The PDK used here is ASAP7 with modified .lib files: the timing, capacitance and power values were changed, while the .lef, .gds and wire RC files are unchanged. All results below are for the modified .lib, and differ from what the original PDK gives.

<file path="config.mk">
export PLATFORM = asap7
export DESIGN_NAME = csr_file_m
export DESIGN_NICKNAME = d
export VERILOG_FILES = /design/src/rtl/csr_pkg.sv /design/src/rtl/csr_counter.sv /design/src/rtl/csr_file_m.sv
export SDC_FILE = /design/constraint.sdc
export NUM_CORES = 1
export LEC_CHECK = 0
export BUFFER_PORTS_ARGS = -buffer_cell BUFx2_ASAP7_75t_R
export CAP_MARGIN = 20
export CORE_MARGIN = 1.5
export CORE_UTILIZATION = 35
export CORNER = TC
export DETAILED_ROUTE_END_ITERATION = 16
export GPL_ROUTABILITY_DRIVEN = 0
export GPL_TIMING_DRIVEN = 0
export PLACE_DENSITY = 0.6
export RECOVER_POWER = 100
export SETUP_SLACK_MARGIN = 20.0
export SLEW_MARGIN = 20
export SYNTH_ARGS = -nofsm -noshare
export SYNTH_HDL_FRONTEND = slang
export SYNTH_HIERARCHICAL = 1
export SYNTH_MINIMUM_KEEP_SIZE = 0
export SYNTH_SLANG_ARGS = --single-unit
export TC_NLDM_LIB_FILES = /design/modified/asap7sc7p5t_AO_RVT_TT_nldm_211120.lib /design/modified/asap7sc7p5t_INVBUF_RVT_TT_nldm_220122.lib /design/modified/asap7sc7p5t_OA_RVT_TT_nldm_211120.lib /design/modified/asap7sc7p5t_SIMPLE_RVT_TT_nldm_211120.lib /design/modified/asap7sc7p5t_SEQ_RVT_TT_nldm_220123.lib
</file>
<file path="constraint.sdc">
# times in ps, capacitances in fF
create_clock -name clk_i -period 940 [get_ports clk_i]
set_clock_uncertainty 10 [all_clocks]
set_input_delay 188 -clock clk_i [delete_from_list [all_inputs] [get_ports clk_i]]
set_output_delay 188 -clock clk_i [all_outputs]
set_load 5 [all_outputs]
</file>
<file path="src/rtl/csr_pkg.sv">
// Shared definitions for the machine-mode CSR file: CSR addresses, access
// opcodes, interrupt cause codes and trap FSM states.
package csr_pkg;

   localparam logic [11:0] AddrMstatus   = 12'h300;
   localparam logic [11:0] AddrMie       = 12'h304;
   localparam logic [11:0] AddrMtvec     = 12'h305;
   localparam logic [11:0] AddrMepc      = 12'h341;
   localparam logic [11:0] AddrMcause    = 12'h342;
   localparam logic [11:0] AddrMip       = 12'h344;
   localparam logic [11:0] AddrMcycle    = 12'hB00;
   localparam logic [11:0] AddrMtime     = 12'hB01;
   localparam logic [11:0] AddrMinstret  = 12'hB02;
   localparam logic [11:0] AddrMtimecmp  = 12'hB03;
   localparam logic [11:0] AddrMcycleh   = 12'hB80;
   localparam logic [11:0] AddrMtimeh    = 12'hB81;
   localparam logic [11:0] AddrMinstreth = 12'hB82;
   localparam logic [11:0] AddrMtimecmph = 12'hB83;

   typedef enum logic [1:0] {
      OpRead  = 2'b00,
      OpWrite = 2'b01,
      OpSet   = 2'b10,
      OpClear = 2'b11
   } csr_op_e;

   localparam logic [4:0] CauseTimer   = 5'd7;
   localparam logic [4:0] CauseExtBase = 5'd16;

   typedef enum logic [1:0] {
      StIdle,
      StReq,
      StHandler
   } trap_st_e;

endpackage

</file>
<file path="src/rtl/csr_counter.sv">
// Free-running CNT_W-bit counter with enable and synchronous reset; exposes
// the value as 32-bit lo/hi halves (hi reads 0 when CNT_W is 32).
module csr_counter #(
   parameter int unsigned CNT_W = 64
) (
   input  logic             clk_i,
   input  logic             rst_i,
   input  logic             en_i,
   input  logic             hi_sel_i,
   output logic [CNT_W-1:0] cnt_o,
   output logic [31:0]      rdata_o
);

   logic [CNT_W-1:0] cnt_q, cnt_d;
   logic [63:0]      cnt_ext;

   assign cnt_d = en_i ? cnt_q + CNT_W'(1) : cnt_q;

   always_ff @(posedge clk_i) begin
      if (rst_i) begin
         cnt_q <= '0;
      end else begin
         cnt_q <= cnt_d;
      end
   end

   // Zero-extend so a 32-bit counter naturally reads 0 in its hi half.
   assign cnt_ext = 64'(cnt_q);
   assign rdata_o = hi_sel_i ? cnt_ext[63:32] : cnt_ext[31:0];
   assign cnt_o   = cnt_q;

endmodule

</file>
<file path="src/rtl/csr_file_m.sv">
// Machine-mode CSR file with interrupt trap FSM and machine timer.
// Optional CSR_VECTORED_EN enables mtvec MODE=1 (vectored interrupt targets).
module csr_file_m
   import csr_pkg::*;
#(
   parameter int unsigned NUM_IRQ   = 3,
   parameter int unsigned CNT_W     = 64,
   parameter int unsigned TIMER_DIV = 4
) (
   input  logic               clk_i,
   input  logic               rst_i,
   input  logic               csr_en_i,
   input  logic [1:0]         csr_op_i,
   input  logic [11:0]        csr_addr_i,
   input  logic [31:0]        csr_wdata_i,
   output logic [31:0]        csr_rdata_o,
   output logic               csr_illegal_o,
   input  logic               retire_i,
   input  logic [NUM_IRQ-1:0] irq_in_i,
   input  logic [31:0]        trap_pc_i,
   input  logic               trap_ack_i,
   input  logic               mret_i,
   output logic               irq_req_o,
   output logic [31:0]        trap_target_o,
   output logic [31:0]        mepc_out_o
);

   localparam logic [31:0] MieMask = 32'h0000_0080 | (((32'h1 << NUM_IRQ) - 32'h1) << 16);

   csr_op_e          op;
   logic [31:0]      old_val, wval, mip, pend;
   logic             known, read_only, wr_en, trap_fire, mtip, tick, take_irq;
   logic [31:0]      pre_q;
   logic [CNT_W-1:0] cyc_full, ret_full, mtime;
   logic [31:0]      cyc_rdata, ret_rdata, time_rdata;
   logic             unused_cnt;

   logic             mst_mie_q, mst_mie_d, mst_mpie_q, mst_mpie_d;
   logic [31:0]      mie_q, mie_d, mtvec_q, mtvec_d, mepc_q, mepc_d, mcause_q, mcause_d;
   logic [63:0]      cmp_q, cmp_d;

   trap_st_e         state_q;
   logic [4:0]       cause_q, win_cause;
   logic             irq_req_q;

   // mtime prescaler
   assign tick = (pre_q == 32'(TIMER_DIV - 1));

   always_ff @(posedge clk_i) begin
      if (rst_i) begin
         pre_q <= '0;
      end else begin
         pre_q <= tick ? '0 : pre_q + 32'd1;
      end
   end

   csr_counter #(.CNT_W(CNT_W)) u_mcycle (
      .clk_i    (clk_i),
      .rst_i    (rst_i),
      .en_i     (1'b1),
      .hi_sel_i (csr_addr_i[7]),
      .cnt_o    (cyc_full),
      .rdata_o  (cyc_rdata)
   );

   csr_counter #(.CNT_W(CNT_W)) u_minstret (
      .clk_i    (clk_i),
      .rst_i    (rst_i),
      .en_i     (retire_i),
      .hi_sel_i (csr_addr_i[7]),
      .cnt_o    (ret_full),
      .rdata_o  (ret_rdata)
   );

   csr_counter #(.CNT_W(CNT_W)) u_mtime (
      .clk_i    (clk_i),
      .rst_i    (rst_i),
      .en_i     (tick),
      .hi_sel_i (csr_addr_i[7]),
      .cnt_o    (mtime),
      .rdata_o  (time_rdata)
   );

   assign unused_cnt = ^{cyc_full, ret_full};

   assign mtip = (mtime >= cmp_q[CNT_W-1:0]);

   always_comb begin
      mip = '0;
      mip[7] = mtip;
      mip[16 +: NUM_IRQ] = irq_in_i;
   end

   assign pend     = mie_q & mip;
   assign take_irq = mst_mie_q & (|pend);

   // Lowest external index wins; the timer only when no external is pending.
   always_comb begin
      win_cause = CauseTimer;
      for (int i = int'(NUM_IRQ) - 1; i >= 0; i--) begin
         if (pend[16 + i]) win_cause = CauseExtBase + 5'(i);
      end
   end

   always_comb begin
      old_val   = '0;
      known     = 1'b1;
      read_only = 1'b0;
      case (csr_addr_i)
         AddrMstatus:   old_val = {24'b0, mst_mpie_q, 3'b0, mst_mie_q, 3'b0};
         AddrMie:       old_val = mie_q;
         AddrMtvec:     old_val = mtvec_q;
         AddrMepc:      old_val = mepc_q;
         AddrMcause:    old_val = mcause_q;
         AddrMip: begin
            old_val   = mip;
            read_only = 1'b1;
         end
         AddrMcycle, AddrMcycleh: begin
            old_val   = cyc_rdata;
            read_only = 1'b1;
         end
         AddrMtime, AddrMtimeh: begin
            old_val   = time_rdata;
            read_only = 1'b1;
         end
         AddrMinstret, AddrMinstreth: begin
            old_val   = ret_rdata;
            read_only = 1'b1;
         end
         AddrMtimecmp:  old_val = cmp_q[31:0];
         AddrMtimecmph: old_val = (CNT_W > 32) ? cmp_q[63:32] : 32'h0;
         default:       known = 1'b0;
      endcase
   end

   assign op            = csr_op_e'(csr_op_i);
   assign csr_rdata_o   = old_val;
   assign csr_illegal_o = csr_en_i & (~known | (read_only & (op != OpRead)));
   assign trap_fire     = (state_q == StReq) & trap_ack_i;
   assign wr_en         = csr_en_i & ~csr_illegal_o & (op != OpRead) & ~trap_fire;

   always_comb begin
      case (op)
         OpWrite: wval = csr_wdata_i;
         OpSet:   wval = old_val | csr_wdata_i;
         OpClear: wval = old_val & ~csr_wdata_i;
         default: wval = old_val;
      endcase
   end

   // Priority: CSR write, then mret stacking, then trap entry (which drops the write).
   always_comb begin
      mst_mie_d  = mst_mie_q;
      mst_mpie_d = mst_mpie_q;
      mie_d      = mie_q;
      mtvec_d    = mtvec_q;
      mepc_d     = mepc_q;
      mcause_d   = mcause_q;
      cmp_d      = cmp_q;
      if (wr_en) begin
         case (csr_addr_i)
            AddrMstatus: begin
               mst_mie_d  = wval[3];
               mst_mpie_d = wval[7];
            end
            AddrMie:       mie_d = wval & MieMask;
`ifdef CSR_VECTORED_EN
            AddrMtvec:     mtvec_d = {wval[31:2], 1'b0, wval[1] ? mtvec_q[0] : wval[0]};
`else
            AddrMtvec:     mtvec_d = {wval[31:2], 2'b00};
`endif
            AddrMepc:      mepc_d = {wval[31:2], 2'b00};
            AddrMcause:    mcause_d = wval;
            AddrMtimecmp:  cmp_d[31:0] = wval;
            AddrMtimecmph: if (CNT_W > 32) cmp_d[63:32] = wval;
            default: ;
         endcase
      end
      if (mret_i) begin
         mst_mie_d  = mst_mpie_q;
         mst_mpie_d = 1'b1;
      end
      if (trap_fire) begin
         mepc_d     = trap_pc_i & 32'hFFFF_FFFC;
         mcause_d   = {1'b1, 26'b0, cause_q};
         mst_mpie_d = mst_mie_q;
         mst_mie_d  = 1'b0;
      end
   end

   always_ff @(posedge clk_i) begin
      if (rst_i) begin
         mst_mie_q  <= 1'b0;
         mst_mpie_q <= 1'b0;
         mie_q      <= '0;
         mtvec_q    <= '0;
         mepc_q     <= '0;
         mcause_q   <= '0;
         cmp_q      <= '1;
      end else begin
         mst_mie_q  <= mst_mie_d;
         mst_mpie_q <= mst_mpie_d;
         mie_q      <= mie_d;
         mtvec_q    <= mtvec_d;
         mepc_q     <= mepc_d;
         mcause_q   <= mcause_d;
         cmp_q      <= cmp_d;
      end
   end

   always_ff @(posedge clk_i) begin
      if (rst_i) begin
         state_q   <= StIdle;
         cause_q   <= '0;
         irq_req_q <= 1'b0;
      end else begin
         unique case (state_q)
            StIdle: begin
               if (take_irq) begin
                  state_q   <= StReq;
                  cause_q   <= win_cause;
                  irq_req_q <= 1'b1;
               end
            end
            StReq: begin
               if (trap_ack_i) begin
                  state_q   <= StHandler;
                  irq_req_q <= 1'b0;
               end
            end
            StHandler: begin
               if (mret_i) state_q <= StIdle;
            end
            default: begin
               state_q   <= StIdle;
               irq_req_q <= 1'b0;
            end
         endcase
      end
   end

`ifdef CSR_VECTORED_EN
   assign trap_target_o = mtvec_q[0] ? {mtvec_q[31:2], 2'b00} + {25'b0, cause_q, 2'b00}
                                     : {mtvec_q[31:2], 2'b00};
`else
   assign trap_target_o = {mtvec_q[31:2], 2'b00};
`endif

   assign irq_req_o  = irq_req_q;
   assign mepc_out_o = mepc_q;

endmodule

</file>
<file path="asap7_excerpts/config.mk">
# Some lines of asap7/config.mk
# A value set with ?= is a default, which the design's own settings replace.
export DONT_USE_CELLS          = *x1p*_ASAP7* *xp*_ASAP7*
export DONT_USE_CELLS          += SDF* ICG*
export MIN_ROUTING_LAYER       ?= M2
export MIN_CLK_ROUTING_LAYER   ?= M4
export MAX_ROUTING_LAYER       ?= M7
</file>
<file path="asap7_excerpts/tech.lef">
# Some lines of asap7/lef/asap7_tech_1x_201209.lef
LAYER M2
  TYPE ROUTING ;
  DIRECTION HORIZONTAL ;
  WIDTH 0.018 ;
  PITCH 0.045 0.036 ;
END M2
LAYER M3
  TYPE ROUTING ;
  DIRECTION VERTICAL ;
  PITCH 0.036 ;
  WIDTH 0.018 ;
END M3
LAYER M4
  TYPE ROUTING ;
  DIRECTION HORIZONTAL ;
  PITCH 0.048 ;
  WIDTH 0.024 ;
END M4
LAYER M5
  TYPE ROUTING ;
  DIRECTION VERTICAL ;
  PITCH 0.048 ;
  WIDTH 0.024 ;
END M5
LAYER M6
  TYPE ROUTING ;
  DIRECTION HORIZONTAL ;
  PITCH 0.064 ;
  WIDTH 0.032 ;
END M6
LAYER M7
  TYPE ROUTING ;
  DIRECTION VERTICAL ;
  PITCH 0.064 ;
  WIDTH 0.032 ;
  TYPE ROUTING ;
  DIRECTION VERTICAL ;
END M7
# Some lines of asap7/lef/asap7sc7p5t_28_R_1x_220121a.lef
SITE asap7sc7p5t
  CLASS CORE ;
  SIZE 0.054 BY 0.270 ;
END asap7sc7p5t
</file>
<file path="asap7_excerpts/setRC.tcl">
# Some lines of asap7/setRC.tcl
# Resistance in kohm and capacitance in fF, per um of wire. Final timing uses extracted values instead.
set_layer_rc -layer M2 -resistance 4.62311E-02 -capacitance 1.84542E-01
set_layer_rc -layer M3 -resistance 3.63251E-02 -capacitance 1.53955E-01
set_layer_rc -layer M4 -resistance 2.03083E-02 -capacitance 1.89434E-01
set_layer_rc -layer M5 -resistance 1.93005E-02 -capacitance 1.71593E-01
set_layer_rc -layer M6 -resistance 1.18619E-02 -capacitance 1.76146E-01
set_layer_rc -layer M7 -resistance 1.25311E-02 -capacitance 1.47030E-01
set_wire_rc -signal -resistance 3.23151E-02 -capacitance 1.73323E-01
set_wire_rc -clock -resistance 5.13971E-02 -capacitance 1.44549E-01
</file>
<file path="asap7_excerpts/modified/cells.lib">
/* modified .lib: these are not the original PDK's values */
/* Excerpt of the modified library that the flow read. It holds, for a selection of cell families,
   the type with the most total area after synthesis of run 1. Some cells of the worst setup path
   after layout of run 1 are included. Delay tables are given for some arcs of that path, cut to the
   rows and columns near its slews and loads. Of an arc's conditions, only those that set its delay
   on the path are kept. Further tables are examples, with their first few index points only. All
   files have the units and conditions of the first. Other cells, attributes and tables are omitted.
   */
/* /design/modified/asap7sc7p5t_AO_RVT_TT_nldm_211120.lib (modified) */
library (asap7sc7p5t_AO_RVT_TT_nldm_211120) {
  delay_model : table_lookup;
  capacitive_load_unit (1,ff);
  leakage_power_unit : "1pW";
  time_unit : "1ps";
  voltage_unit : "1V";
  nom_voltage : 0.7;
  lu_table_template (delay_template_7x7_x1) {
    variable_1 : input_net_transition;
    variable_2 : total_output_net_capacitance;
  }
  cell (AO21x1_ASAP7_75t_R) {
    area : 0.08748;
    leakage_power () {
      value : 69.1598;
    }
    pin (Y) {
      direction : output;
      function : "(A1 * A2) + (B)";
    }
    pin (A1) {
      direction : input;
      capacitance : 0.617188;
    }
    pin (A2) {
      direction : input;
      capacitance : 0.632722;
    }
    pin (B) {
      direction : input;
      capacitance : 0.633518;
    }
  }
  cell (AO32x1_ASAP7_75t_R) {
    area : 0.11664;
    pin (Y) {
      direction : output;
      function : "(A1 * A2 * A3) + (B1 * B2)";
      timing () {
        related_pin : "B1";
        timing_sense : positive_unate;
        timing_type : combinational;
        when : "(A1 * A2 * !A3 * B2)";
        cell_rise (delay_template_7x7_x1) {
          index_1 ("40, 80");
          index_2 ("2.88, 5.76");
          values ( \
            "29.7828, 37.9456", \
            "35.222, 43.5558" \
          );
        }
      }
    }
    pin (A1) {
      direction : input;
      capacitance : 0.557663;
    }
    pin (A2) {
      direction : input;
      capacitance : 0.462728;
    }
    pin (A3) {
      direction : input;
      capacitance : 0.516513;
    }
    pin (B1) {
      direction : input;
      capacitance : 0.491787;
    }
    pin (B2) {
      direction : input;
      capacitance : 0.445258;
    }
  }
}
/* /design/modified/asap7sc7p5t_INVBUF_RVT_TT_nldm_220122.lib (modified) */
library (asap7sc7p5t_INVBUF_RVT_TT_nldm_211120) {
  lu_table_template (delay_template_7x7_x1) {
    variable_1 : input_net_transition;
    variable_2 : total_output_net_capacitance;
  }
  power_lut_template (power_template_7x7_x1) {
    variable_1 : input_transition_time;
    variable_2 : total_output_net_capacitance;
  }
  cell (BUFx2_ASAP7_75t_R) {
    area : 0.0729;
    leakage_power () {
      value : 57.2989;
    }
    pin (Y) {
      direction : output;
      function : "A";
      timing () {
        related_pin : "A";
        timing_sense : positive_unate;
        timing_type : combinational;
        cell_rise (delay_template_7x7_x1) {
          index_1 ("10, 20, 40, 80, 160");
          index_2 ("2.88, 5.76, 11.52, 23.04");
          values ( \
            "16.8897, 21.5695, 30.3152, 47.6658", \
            "19.3914, 23.9667, 32.7103, 50.0968", \
            "23.5904, 28.2134, 36.9944, 54.3364", \
            "29.2509, 33.9074, 42.7356, 60.1185", \
            "36.837, 41.5698, 50.419, 67.8203" \
          );
        }
        cell_fall (delay_template_7x7_x1) {
          index_1 ("5, 10, 20");
          index_2 ("5.76, 11.52, 23.04, 46.08");
          values ( \
            "20.3532, 27.7086, 42.0232, 70.532", \
            "21.651, 29.0068, 43.3476, 71.8401", \
            "24.3318, 31.7651, 46.0989, 74.6451" \
          );
        }
      }
      internal_power () {
        related_pin : "A";
        rise_power (power_template_7x7_x1) {
          index_1 ("5, 10");
          index_2 ("1.44, 2.88, 5.76");
          values ( \
            "0.239834, 0.251304, 0.26166", \
            "0.234804, 0.245321, 0.25705" \
          );
        }
      }
    }
    pin (A) {
      direction : input;
      capacitance : 0.416738;
    }
  }
  cell (INVx1_ASAP7_75t_R) {
    area : 0.04374;
    leakage_power () {
      value : 35.8112;
    }
    pin (Y) {
      direction : output;
      function : "!A";
      timing () {
        related_pin : "A";
        timing_sense : negative_unate;
        timing_type : combinational;
        cell_rise (delay_template_7x7_x1) {
          index_1 ("5, 10, 20");
          index_2 ("0.72, 1.44");
          values ( \
            "4.97315, 7.0857", \
            "6.26354, 8.36345", \
            "8.3471, 10.9934" \
          );
        }
      }
    }
    pin (A) {
      direction : input;
      capacitance : 0.52074;
    }
  }
}
/* /design/modified/asap7sc7p5t_OA_RVT_TT_nldm_211120.lib (modified) */
library (asap7sc7p5t_OA_RVT_TT_nldm_211120) {
  lu_table_template (delay_template_7x7_x1) {
    variable_1 : input_net_transition;
    variable_2 : total_output_net_capacitance;
  }
  cell (OA21x2_ASAP7_75t_R) {
    area : 0.10206;
    leakage_power () {
      value : 101.359;
    }
    pin (Y) {
      direction : output;
      function : "(A1 * B) + (A2 * B)";
      timing () {
        related_pin : "A1";
        timing_sense : positive_unate;
        timing_type : combinational;
        cell_rise (delay_template_7x7_x1) {
          index_1 ("5, 10, 20");
          index_2 ("1.44, 2.88");
          values ( \
            "15.1451, 17.7931", \
            "16.2372, 18.8834", \
            "18.614, 21.2201" \
          );
        }
      }
    }
    pin (A1) {
      direction : input;
      capacitance : 0.42156;
    }
    pin (A2) {
      direction : input;
      capacitance : 0.444517;
    }
    pin (B) {
      direction : input;
      capacitance : 0.435217;
    }
  }
}
/* /design/modified/asap7sc7p5t_SIMPLE_RVT_TT_nldm_211120.lib (modified) */
library (asap7sc7p5t_SIMPLE_RVT_TT_nldm_211120) {
  lu_table_template (delay_template_7x7_x1) {
    variable_1 : input_net_transition;
    variable_2 : total_output_net_capacitance;
  }
  power_lut_template (power_template_7x7_x1) {
    variable_1 : input_transition_time;
    variable_2 : total_output_net_capacitance;
  }
  cell (AND2x2_ASAP7_75t_R) {
    area : 0.08748;
    leakage_power () {
      value : 76.3909;
    }
    pin (Y) {
      direction : output;
      function : "(A * B)";
      timing () {
        related_pin : "B";
        timing_sense : positive_unate;
        timing_type : combinational;
        cell_rise (delay_template_7x7_x1) {
          index_1 ("80, 160");
          index_2 ("5.76, 11.52");
          values ( \
            "37.2938, 46.8859", \
            "44.6696, 54.2289" \
          );
        }
      }
    }
    pin (A) {
      direction : input;
      capacitance : 0.405994;
    }
    pin (B) {
      direction : input;
      capacitance : 0.44211;
    }
  }
  cell (AND5x1_ASAP7_75t_R) {
    area : 0.11664;
    pin (Y) {
      direction : output;
      function : "(A * B * C * D * E)";
      timing () {
        related_pin : "E";
        timing_sense : positive_unate;
        timing_type : combinational;
        cell_rise (delay_template_7x7_x1) {
          index_1 ("20, 40, 80");
          index_2 ("5.76, 11.52");
          values ( \
            "51.1988, 70.2621", \
            "53.2665, 72.3447", \
            "56.574, 75.6928" \
          );
        }
      }
    }
    pin (A) {
      direction : input;
      capacitance : 0.432981;
    }
    pin (B) {
      direction : input;
      capacitance : 0.392836;
    }
    pin (C) {
      direction : input;
      capacitance : 0.392057;
    }
    pin (D) {
      direction : input;
      capacitance : 0.393265;
    }
    pin (E) {
      direction : input;
      capacitance : 0.42422;
    }
  }
  cell (MAJx2_ASAP7_75t_R) {
    area : 0.13122;
    leakage_power () {
      value : 141.582;
    }
    pin (Y) {
      direction : output;
      function : "(A * B) + (A * C) + (B * C)";
      timing () {
        related_pin : "A";
        timing_sense : positive_unate;
        timing_type : combinational;
        cell_rise (delay_template_7x7_x1) {
          index_1 ("5, 10, 20");
          index_2 ("1.44, 2.88, 5.76");
          values ( \
            "17.0091, 20.0273, 25.152", \
            "18.1669, 21.1791, 26.3035", \
            "20.7058, 23.7062, 28.83" \
          );
        }
      }
    }
    pin (A) {
      direction : input;
      capacitance : 0.561761;
    }
    pin (B) {
      direction : input;
      capacitance : 1.06005;
    }
    pin (C) {
      direction : input;
      capacitance : 0.901469;
    }
  }
  cell (NAND2x1_ASAP7_75t_R) {
    area : 0.08748;
    leakage_power () {
      value : 41.9683;
    }
    pin (Y) {
      direction : output;
      function : "(!A) + (!B)";
      timing () {
        related_pin : "A";
        timing_sense : negative_unate;
        timing_type : combinational;
        cell_rise (delay_template_7x7_x1) {
          index_1 ("5, 10, 20");
          index_2 ("0.72, 1.44, 2.88");
          values ( \
            "6.64134, 8.53843, 12.2386", \
            "7.7392, 9.69856, 13.3864", \
            "10.0804, 12.0029, 15.7364" \
          );
        }
      }
      internal_power () {
        related_pin : "B";
        rise_power (power_template_7x7_x1) {
          index_1 ("5, 10");
          index_2 ("0.72, 1.44, 2.88");
          values ( \
            "0.141543, 0.147174, 0.151734", \
            "0.135975, 0.140386, 0.145489" \
          );
        }
      }
    }
    pin (A) {
      direction : input;
      capacitance : 1.02979;
    }
    pin (B) {
      direction : input;
      capacitance : 1.02994;
    }
  }
  cell (NOR2x1_ASAP7_75t_R) {
    area : 0.08748;
    leakage_power () {
      value : 36.9283;
    }
    pin (Y) {
      direction : output;
      function : "(!A * !B)";
      timing () {
        related_pin : "B";
        timing_sense : negative_unate;
        timing_type : combinational;
        cell_rise (delay_template_7x7_x1) {
          index_1 ("40, 80");
          index_2 ("0.72, 1.44");
          values ( \
            "14.8918, 19.3932", \
            "18.9053, 25.0401" \
          );
        }
      }
    }
    pin (A) {
      direction : input;
      capacitance : 0.801088;
    }
    pin (B) {
      direction : input;
      capacitance : 0.813744;
    }
  }
  cell (OR4x1_ASAP7_75t_R) {
    area : 0.10206;
    leakage_power () {
      value : 38.1956;
    }
    pin (Y) {
      direction : output;
      function : "(A) + (B) + (C) + (D)";
      timing () {
        related_pin : "B";
        timing_sense : positive_unate;
        timing_type : combinational;
        cell_rise (delay_template_7x7_x1) {
          index_1 ("20, 40, 80");
          index_2 ("1.44, 2.88");
          values ( \
            "18.3994, 23.3187", \
            "22.0046, 26.9801", \
            "26.7566, 31.6998" \
          );
        }
      }
    }
    pin (A) {
      direction : input;
      capacitance : 0.584252;
    }
    pin (B) {
      direction : input;
      capacitance : 0.540818;
    }
    pin (C) {
      direction : input;
      capacitance : 0.536821;
    }
    pin (D) {
      direction : input;
      capacitance : 0.555887;
    }
  }
  cell (TIEHIx1_ASAP7_75t_R) {
    area : 0.04374;
    leakage_power () {
      value : 0.666393;
    }
    pin (H) {
      direction : output;
      function : "1";
    }
  }
  cell (XNOR2x2_ASAP7_75t_R) {
    area : 0.16038;
    leakage_power () {
      value : 96.9802;
    }
    pin (Y) {
      direction : output;
      function : "(A * B) + (!A * !B)";
      timing () {
        related_pin : "A";
        timing_sense : positive_unate;
        timing_type : combinational;
        when : "B";
        cell_rise (delay_template_7x7_x1) {
          index_1 ("5, 10, 20");
          index_2 ("1.44, 2.88");
          values ( \
            "14.0768, 16.4524", \
            "14.819, 17.1943", \
            "16.2641, 18.6316" \
          );
        }
      }
    }
    pin (A) {
      direction : input;
      capacitance : 1.11855;
    }
    pin (B) {
      direction : input;
      capacitance : 1.0814;
    }
  }
}
/* /design/modified/asap7sc7p5t_SEQ_RVT_TT_nldm_220123.lib (modified) */
library (asap7sc7p5t_SEQ_RVT_TT_nldm_220123) {
  lu_table_template (delay_template_7x7) {
    variable_1 : input_net_transition;
    variable_2 : total_output_net_capacitance;
  }
  power_lut_template (passive_power_template_7x1) {
    variable_1 : input_transition_time;
  }
  cell (DFFHQNx1_ASAP7_75t_R) {
    area : 0.2916;
    leakage_power () {
      value : 105.679;
    }
    pin (QN) {
      direction : output;
      function : "IQN";
      timing () {
        related_pin : "CLK";
        timing_sense : non_unate;
        timing_type : rising_edge;
        cell_rise (delay_template_7x7) {
          index_1 ("5, 10, 20");
          index_2 ("0.72, 1.44");
          values ( \
            "25.3182, 27.9496", \
            "26.2501, 28.8844", \
            "28.0096, 30.6447" \
          );
        }
      }
    }
    pin (CLK) {
      direction : input;
      capacitance : 0.427262;
      internal_power () {
        when : "(!D * !QN)";
        fall_power (passive_power_template_7x1) {
          index_1 ("5, 10, 20");
          values ( \
            "0.631221, 0.627446, 0.620957" \
          );
        }
      }
    }
    pin (D) {
      direction : input;
      capacitance : 0.50294;
    }
    ff (IQN,IQNN) {
      clocked_on : "CLK";
      next_state : "!D";
    }
  }
}
</file>
# results with the modified .lib
; ---- Word-level counts from Yosys, hierarchy flattened
; Index checks and enable logic that the tools add are counted.
[classes]
n_addsub = 4
bitwise = 16
magnitude_cmp = 1
eq_ne = 23
reduce_logical = 29
mux = 30
[ops]
columns = operator, count
row1 = case mux 32 bit (11 select lines), 1
row2 = 2-to-1 mux 32 bit, 9
row3 = "adder 64 x 1 -> 64 bit, second input constant", 3
row4 = "equality test 12 bit, second input constant", 8
row5 = case mux 32 bit (3 select lines), 1
row6 = "equality test 12 x 10 -> 1 bit, second input constant", 6
row7 = >= comparator 64 bit, 1
row8 = "adder 32 x 1 -> 32 bit, second input constant", 1
row9 = bitwise AND 32 bit, 1
row10 = "equality test 32 x 2 -> 1 bit, second input constant", 1
row11 = NOT 32 bit, 1
row12 = bitwise OR 32 bit, 1
row13 = OR reduction 32 bit, 1
row14 = AND reduction 2 bit, 10
row15 = bitwise AND 19 bit, 1
row16 = 2-to-1 mux 5 bit, 3
row17 = OR reduction 14 bit, 1
row18 = nonzero test 2 bit, 6
row19 = 2-to-1 mux 1 bit, 11
row20 = OR reduction 2 bit, 5
row21 = bitwise AND 1 bit, 7
row22 = OR reduction 7 bit, 1
row23 = "equality test 2 bit, second input constant", 3
row24 = 2-to-1 mux 2 bit, 3
row25 = other kinds (9), 17
[word_totals]
out_inout_bits = 98
input_bits = 87
elab_cells = 119
ff_bits = 394

; ---- Logic depth before layout (Yosys ltp)
; Gate-level depths: netlist of run 1.
[depth]
depth_word = 13
depth_mapped = 13
ltp_nobuf = 10

; ---- Cells and area by module
; Netlist of run 1, hierarchy kept.
[by_module_without_submodules]
columns = mod, cells_per_inst, seq_area_each_um2, instances, area_each_um2
row1 = csr_counter, 575, 18.662, 3, 65.260
row2 = csr_file_m, 1659, 58.612, 1, 195.634

; ---- Worst setup path before layout of run 1
; OpenSTA, ideal clock, no wires.
[synth_path]
path_kind = input-to-output
start = input csr_addr_i[9]
end = output csr_rdata_o[26]
path_stages = 8
path_buffers = 3
slack_ps = 367.3
t_required_ps = 742.0
arrival_ps = 374.7
path_cell_list = AND2x2 > AND4x1 > BUFx2 > AND2x2 > BUFx2 > BUFx2 > AO222x2 > OR4x1
[synth_via]
elab_chain_cells = 3
elab_cells_between_ends = 18
cone_classes = 14 x eq/ne / 1 x mux / 3 x reduce/logical
[synth_lines]
columns = item, line
row1 = "start, declared", csr_file_m.sv:14  ; input logic [11:0] csr_addr_i,
row2 = equality test 12 bit, csr_file_m.sv:109  ; case (csr_addr_i)
row3 = OR reduction 2 bit, csr_file_m.sv:109
row4 = case mux 32 bit (11 select lines) *, csr_file_m.sv:109
row5 = "end, declared", csr_file_m.sv:16  ; output logic [31:0] csr_rdata_o,
; Every way passes the cells marked *; elsewhere a longest branch is shown, timed or not.

; ---- Final worst setup path of run 1
[layout_path]
start = input csr_addr_i[7]
end = output csr_rdata_o[4]
; Same word-level chain as after synthesis.

; ---- Use of the excerpt's cells after synthesis of run 1
[synth_cell_usage]
columns = lib_cell, count, total_area_um2
row1 = DFFHQNx1, 393, 114.599
row2 = BUFx2, 463, 33.753
row3 = NAND2x1, 273, 23.882
row4 = OR4x1, 227, 23.168
row5 = OA21x2, 177, 18.065
row6 = XNOR2x2, 109, 17.481
row7 = INVx1, 357, 15.615
row8 = AO21x1, 168, 14.697
row9 = AND2x2, 144, 12.597
row10 = AO32x1, 59, 6.882
row11 = NOR2x1, 61, 5.336
row12 = MAJx2, 7, 0.919
row13 = AND5x1, 5, 0.583
row14 = TIEHIx1, 1, 0.044
row15 = types not in the excerpt (26), 940, 103.795
row16 = all cells, 3384, 391.415

; ---- Cell delays on the worst setup path of the routed design of run 1
; Loads are pin plus wire capacitance. Wire resistance can move a delay away from a plain table lookup.
[layout_launch]
path_kind = input-to-output
port_arrival_ps = 188.0
[layout_arcs]
columns = lib_cell, pins, edges, wire_delay_in_ps, input_transition_ps, fanout, load_cap_fF, arc_delay_ps
row1 = BUFx2, A->Y, fall->fall, 0.0, 0.1, 8, 12.87, 25.8
row2 = NOR2x1, B->Y, fall->rise, 0.9, 40.2, 2, 1.08, 17.2
row3 = AND5x1, E->Y, rise->rise, 0.1, 20.6, 8, 10.25, 63.2
row4 = AND2x2, B->Y, rise->rise, 5.0, 86.5, 8, 7.59, 40.4
row5 = BUFx2, A->Y, rise->rise, 1.4, 33.7, 10, 10.90, 33.2
row6 = BUFx2, A->Y, rise->rise, 0.4, 42.4, 10, 12.95, 38.0
row7 = AO32x1, B1->Y, rise->rise, 1.8, 49.6, 2, 3.05, 31.3
row8 = OR4x1, B->Y, rise->rise, 0.6, 23.6, 1, 2.07, 21.0
row9 = BUFx2, A->Y, rise->rise, 0.5, 18.8, 1, 5.19, 22.5
[layout_path_end]
arrival_ps = 491.8
t_required_ps = 742.0
slack_ps = 250.2

# results with the modified .lib
==> results of run 1 <==
power by group:
part / switching [mW] / total, mW / internal (mW)
Combinational: 0.0512 / 0.0911 / 0.0397
Sequential: 0.00100 / 0.553 / 0.552
Clock: 0.184 / 0.512 / 0.328
Total: 0.236 / 1.16 / 0.920
sequential cells by signal, summed over array words and instances (netlist names), 30 cells and up:
name              flops
u_mcycle/cnt_o       64
pre_q                32
mepc_out_o           30
u_minstret/cnt_o     64
cmp_q                64
mtvec_q              30
u_mtime/cnt_o        64
mcause_q             32
cell usage in the layout, fill, tap and decap left out, types with 7 or more instances in the layout:
cell type	n
OR4x1	227
DFFHQNx1	393
AND2x2	144
OR5x1	87
BUFx2	650
XOR2x2	36
AO32x1	59
OA211x2	114
AO22x1	37
INVx1	331
OR2x2	119
AO222x2	30
AO21x1	168
BUFx16f	28
AOI21x1	20
XNOR2x2	109
OAI21x1	78
MAJx2	7
AND3x1	128
AOI221x1	13
AND4x1	23
BUFx3	14
AO221x1	14
NAND2x1	273
NOR3x1	16
OA21x2	177
OR3x1	176
NOR2x1	61
metal layers:
metal | wire (µm) | share of wire [%] | global-route usage (%) | up-vias
M1 | - | - | - | 11968
M2 | 4950 | 36 | 26.6 | 18469
M3 | 6370 | 47 | 23.6 | 2689
M4 | 1800 | 13 | 4.70 | 383
M5 | 522 | 3.8 | 2.82 | 6
M6 | 16 | 0.12 | 0 | 0
M7 | 0 | 0 | 0 | -
area by class of cell:
| type | instances | area share (%) |
|---|---|---|
| plain buffers | 488 | 8.47 |
| inverters | 331 | 3.41 |
| flip-flops and latches | 393 | 27.0 |
| multi-input cells | 2144 | 53.0 |
| repair buffers | 178 | 3.06 |
| clock buffers | 40 | 2.48 |
| clock inverters | 11 | 0.340 |
| tie cells | 7 | 0.0722 |
| well taps | 308 | 2.12 |
stage by stage:
stage               area, µm²  instances  utilization (%)
floorplan                 390       3363                -
global placement          412       3849             37.2
detailed placement        412       3849             37.2
CTS                       424       3900             38.3
global route              424       3900             38.3
finish                    424       3900             38.3
critical path: cells and delay by family:
kind | cells | cell delay (ps)
AOI/OAI and AO/OA | 1 | 31
and+or+nand+nor | 4 | 142
buffers and inverters | 4 | 119
worst max path at each step:
stage | to | slack, ps | cells past startpoint
finish | csr_rdata_o[4] | 250 | 9
global route | csr_rdata_o[4] | 248 | 9
CTS | csr_rdata_o[4] | 259 | 9
detailed placement | csr_rdata_o[4] | 259 | 9
global placement | csr_rdata_o[4] | 258 | 9
floorplan | csr_rdata_o[26] | 367 | 8
==> reports/qor.yml, run 1 <==
status: "complete, no violations"
endpoint_kind: "primary output"
dieArea_mm2: 0.00132
fmax_mhz: 1450
avgSynthCellArea_um2: 0.116
tightestPinTransition_ps: 87.2
cts_resized: 0
dieWidth_um: 36.4
p_total_mw: 1.16
finalHoldViolCount: 0
grt.total_usage_pct: 11.8
drive_above_1_share_pct: 40.7
ir_worst_vdd_mv: 1.59
critPathLaunch: "csr_addr_i[7]"
slowest_stage: "AND5x1"
cp.required_ps: 742
layout_setup_ws_ps: 250
start_util_pct: 35.2
synth_area_um2: 390
holdPathEnd: "pre_q[25]$_SDFF_PP0_"
critPathArrivalTime_ps: 492
grt_max_degree: 19
grt_pass1_wl_um: 18500
multi_input_area_um2: 225
hold_class: "reg -> reg"
r2r_slack_ps: 544
nets: 3659
clockBufferDepth: 3
drc: 0
cts_made_buffers: 29
syn_to_final_growth_pct: 8.65
cp-start-kind: "input port"
relSlewSlack_pct: 72.7
fillers: 5696
cts_tree: "built"
hold_path_startpoint: "pre_q[25]$_SDFF_PP0_"
insertedDiodeCount: 0
p_per_area_mw_per_mm2: 2730
r2r-end: "pre_q[31]$_SDFF_PP0_"
routedWlPerCell_um: 3.50
place_ws_ps: 259
netlist_instances: 3358
drtIter0Drc: 799
path_common_cell: "BUFx2"
regArea_um2: 115
grt_overflow: 0
r2r-start: "pre_q[0]$_SDFF_PP0_"
cts.sinks: 393
cellLeakagePower_nw: 209
critPathMaxFanout: 10
final_antenna_net_count: 0
die-height_um: 36.4
root_buffer: "BUFx8"
drt_wl_total_um: 13700
fin_crit_ps: 690
cts_setup_buffers: 0
io_pins: 185
rsz0062_at_grt: "no"
ys_warn_count: 35
cts.clk_slew.worst_paths_ps: 10
finalMaxSlewViolations: 0
period_share_pct: 73.4
critPathMaxStageDelay_ps: 63
maxCapViolations: 0
vias_per_cell: 8.59
dpl.hpwl_um: 10900
dr_total_vias: 33515
cts_hold_buf: 0
hold_ws_ps: 22.9
rows: 123
htree_levels: 1
hold-path-cell-count: 1
setup_viol: 0
r2r_cells: 10
grt_pass1_vias: 27634
dr.pass1.iters: 4
fp.coreArea_mm2: 0.00111
crit_type: "in -> out"
path_cells: "BUFx2 -> NOR2x1 -> AND5x1 -> AND2x2 -> BUFx2 -> BUFx2 -> AO32x1 -> OR4x1 -> BUFx2"
tns_ps: 0
clk_latency_ps: 78
io_buffers: 178
(Power assumes the default switching activity.)
==> inputs of run 2 (changes only) <==
- clock period: 940 -> 670 ps (I/O delays scaled with it)
# results with the modified .lib
==> run 2 against run 1 <==
Compared with the run above: via count shrank 0.16%; non-clock buffer count is the same; hold slack is the same; critical path depth is the same; first-iteration DRC count grew 2.6%; flip-flop and latch count is the same; global-route usage is the same; largest power group unchanged; highest routed layer unchanged.
==> reports/qor.yml, run 2 (synthesis gave the netlist of run 1 again) <==
m2_length_um: 4960
cts_hold_buf: 0
clockBufferDepth: 3
cts.clk_slew.worst_paths_ps: 10
hold_class: "reg -> reg"
cp.required_ps: 526
p_total_mw: 1.62
cp-start-kind: "input port"
final_cell_mix: "BUFx2, DFFHQNx1, INVx1"
insertedDiodeCount: 0
crit_type: "in -> out"
status: "complete, no violations"
drtIter0Drc: 820
layout_setup_ws_ps: 88.2
grt.total_usage_pct: 11.8
ir_worst_vdd_mv: 2.24
cts_tree: "built"
relSlewSlack_pct: 72.7
drc: 0
dpl.hpwl_um: 10900
wl_m4_um: 1790
htree_levels: 1
final_antenna_net_count: 0
finalHoldViolCount: 0
multi_input_area_um2: 225
tightestPinTransition_ps: 87.2
vias_per_cell: 8.58
dr_total_vias: 33461
dieArea_mm2: 0.00132
fillers: 5701
rows: 123
rsz0062_at_grt: "no"
endpoint_kind: "primary output"
drive_above_1_share_pct: 40.7
dieWidth_um: 36.4
placed_cells: 3849
root_buffer: "BUFx8"
grt_pass1_wl_um: 18500
die-height_um: 36.4
cts.sinks: 393
setup_viol: 0
maxCapViolations: 0
dr.pass1.iters: 4
fin_crit_ps: 582
place_ws_ps: 97.3
cts_setup_buffers: 0
critPathArrivalTime_ps: 438
regArea_um2: 115
layout_commonest_cell: "BUFx2"
tns_ps: 0
syn_to_final_growth_pct: 8.62
critPathMaxFanout: 10
fp.coreArea_mm2: 0.00111
grt_pass1_vias: 27634
io_pins: 185
grt_overflow: 0
period_share_pct: 86.8
p_per_area_mw_per_mm2: 3830
io_buffers: 178
start_util_pct: 35.2
routedWlPerCell_um: 3.50
grt_max_degree: 19
cts_resized: 0
fin_cells: 3900
cellLeakagePower_nw: 209
drt_wl_total_um: 13700
wl_m3_um: 6370
nets: 3659
cts_made_buffers: 29
clk_latency_ps: 78
fmax_mhz: 1720
finalMaxSlewViolations: 0
## run 2: worst max-delay path, stage by stage
cell and delay, ps:
BUFx2 26, NOR2x1 17, AND5x1 63, AND2x2 40, BUFx2 33, BUFx2 38, AO32x1 31, OR4x1 21
BUFx2 23
## run 2: where the power goes
| part | leakage [nW] | switching [mW] | internal [mW] |
|---|---|---|---|
| combinational | 162 | 0.0719 | 0.0554 |
| sequential | 39.3 | 0.00136 | 0.775 |
| clock | 7.71 | 0.259 | 0.460 |
## run 2: layout make-up
class	count	share of cell area [%]
Multi-Input combinational cell	2144	53.0
Sequential cell	393	27.0
Buffer	488	8.45
Inverter	331	3.42
Timing Repair Buffer	178	3.06
Clock buffer	40	2.48
Tap cell	308	2.12
Clock inverter	11	0.340
Tie cell	7	0.0722
## run 2: per-layer routing
layer / share of wire, % / global-route usage, % / vias up
M1: - / - / 11968
M2: 36 / 26.6 / 18444
M5: 3.8 / 2.82 / 6
M4: 13 / 4.70 / 380
M6: 0.12 / 0 / 0
M7: 0 / 0 / -
M3: 47 / 23.6 / 2663
## run 2: path summary, 6_finish.rpt
path | start | endpoint | slack [ps] | depth (start not counted)
worst max-delay path | csr_addr_i[7] | csr_rdata_o[4] | 88 | 9
worst min-delay path | pre_q[25]$_SDFF_PP0_ | pre_q[25]$_SDFF_PP0_ | 23 | 1
worst max register to register | pre_q[0]$_SDFF_PP0_ | pre_q[31]$_SDFF_PP0_ | 274 | 10
worst min register to register | pre_q[25]$_SDFF_PP0_ | pre_q[25]$_SDFF_PP0_ | 23 | 1
## run 2: stage by stage
stage                     utilization (%)  area (µm²)  hold slack (ps)
after floorplan                         -         390             20.7
after global placement               37.2         412             22.4
after detailed placement             37.2         412             23.0
after CTS                            38.3         424             23.1
after global routing                 38.2         424             25.1
final                                38.2         424             22.9
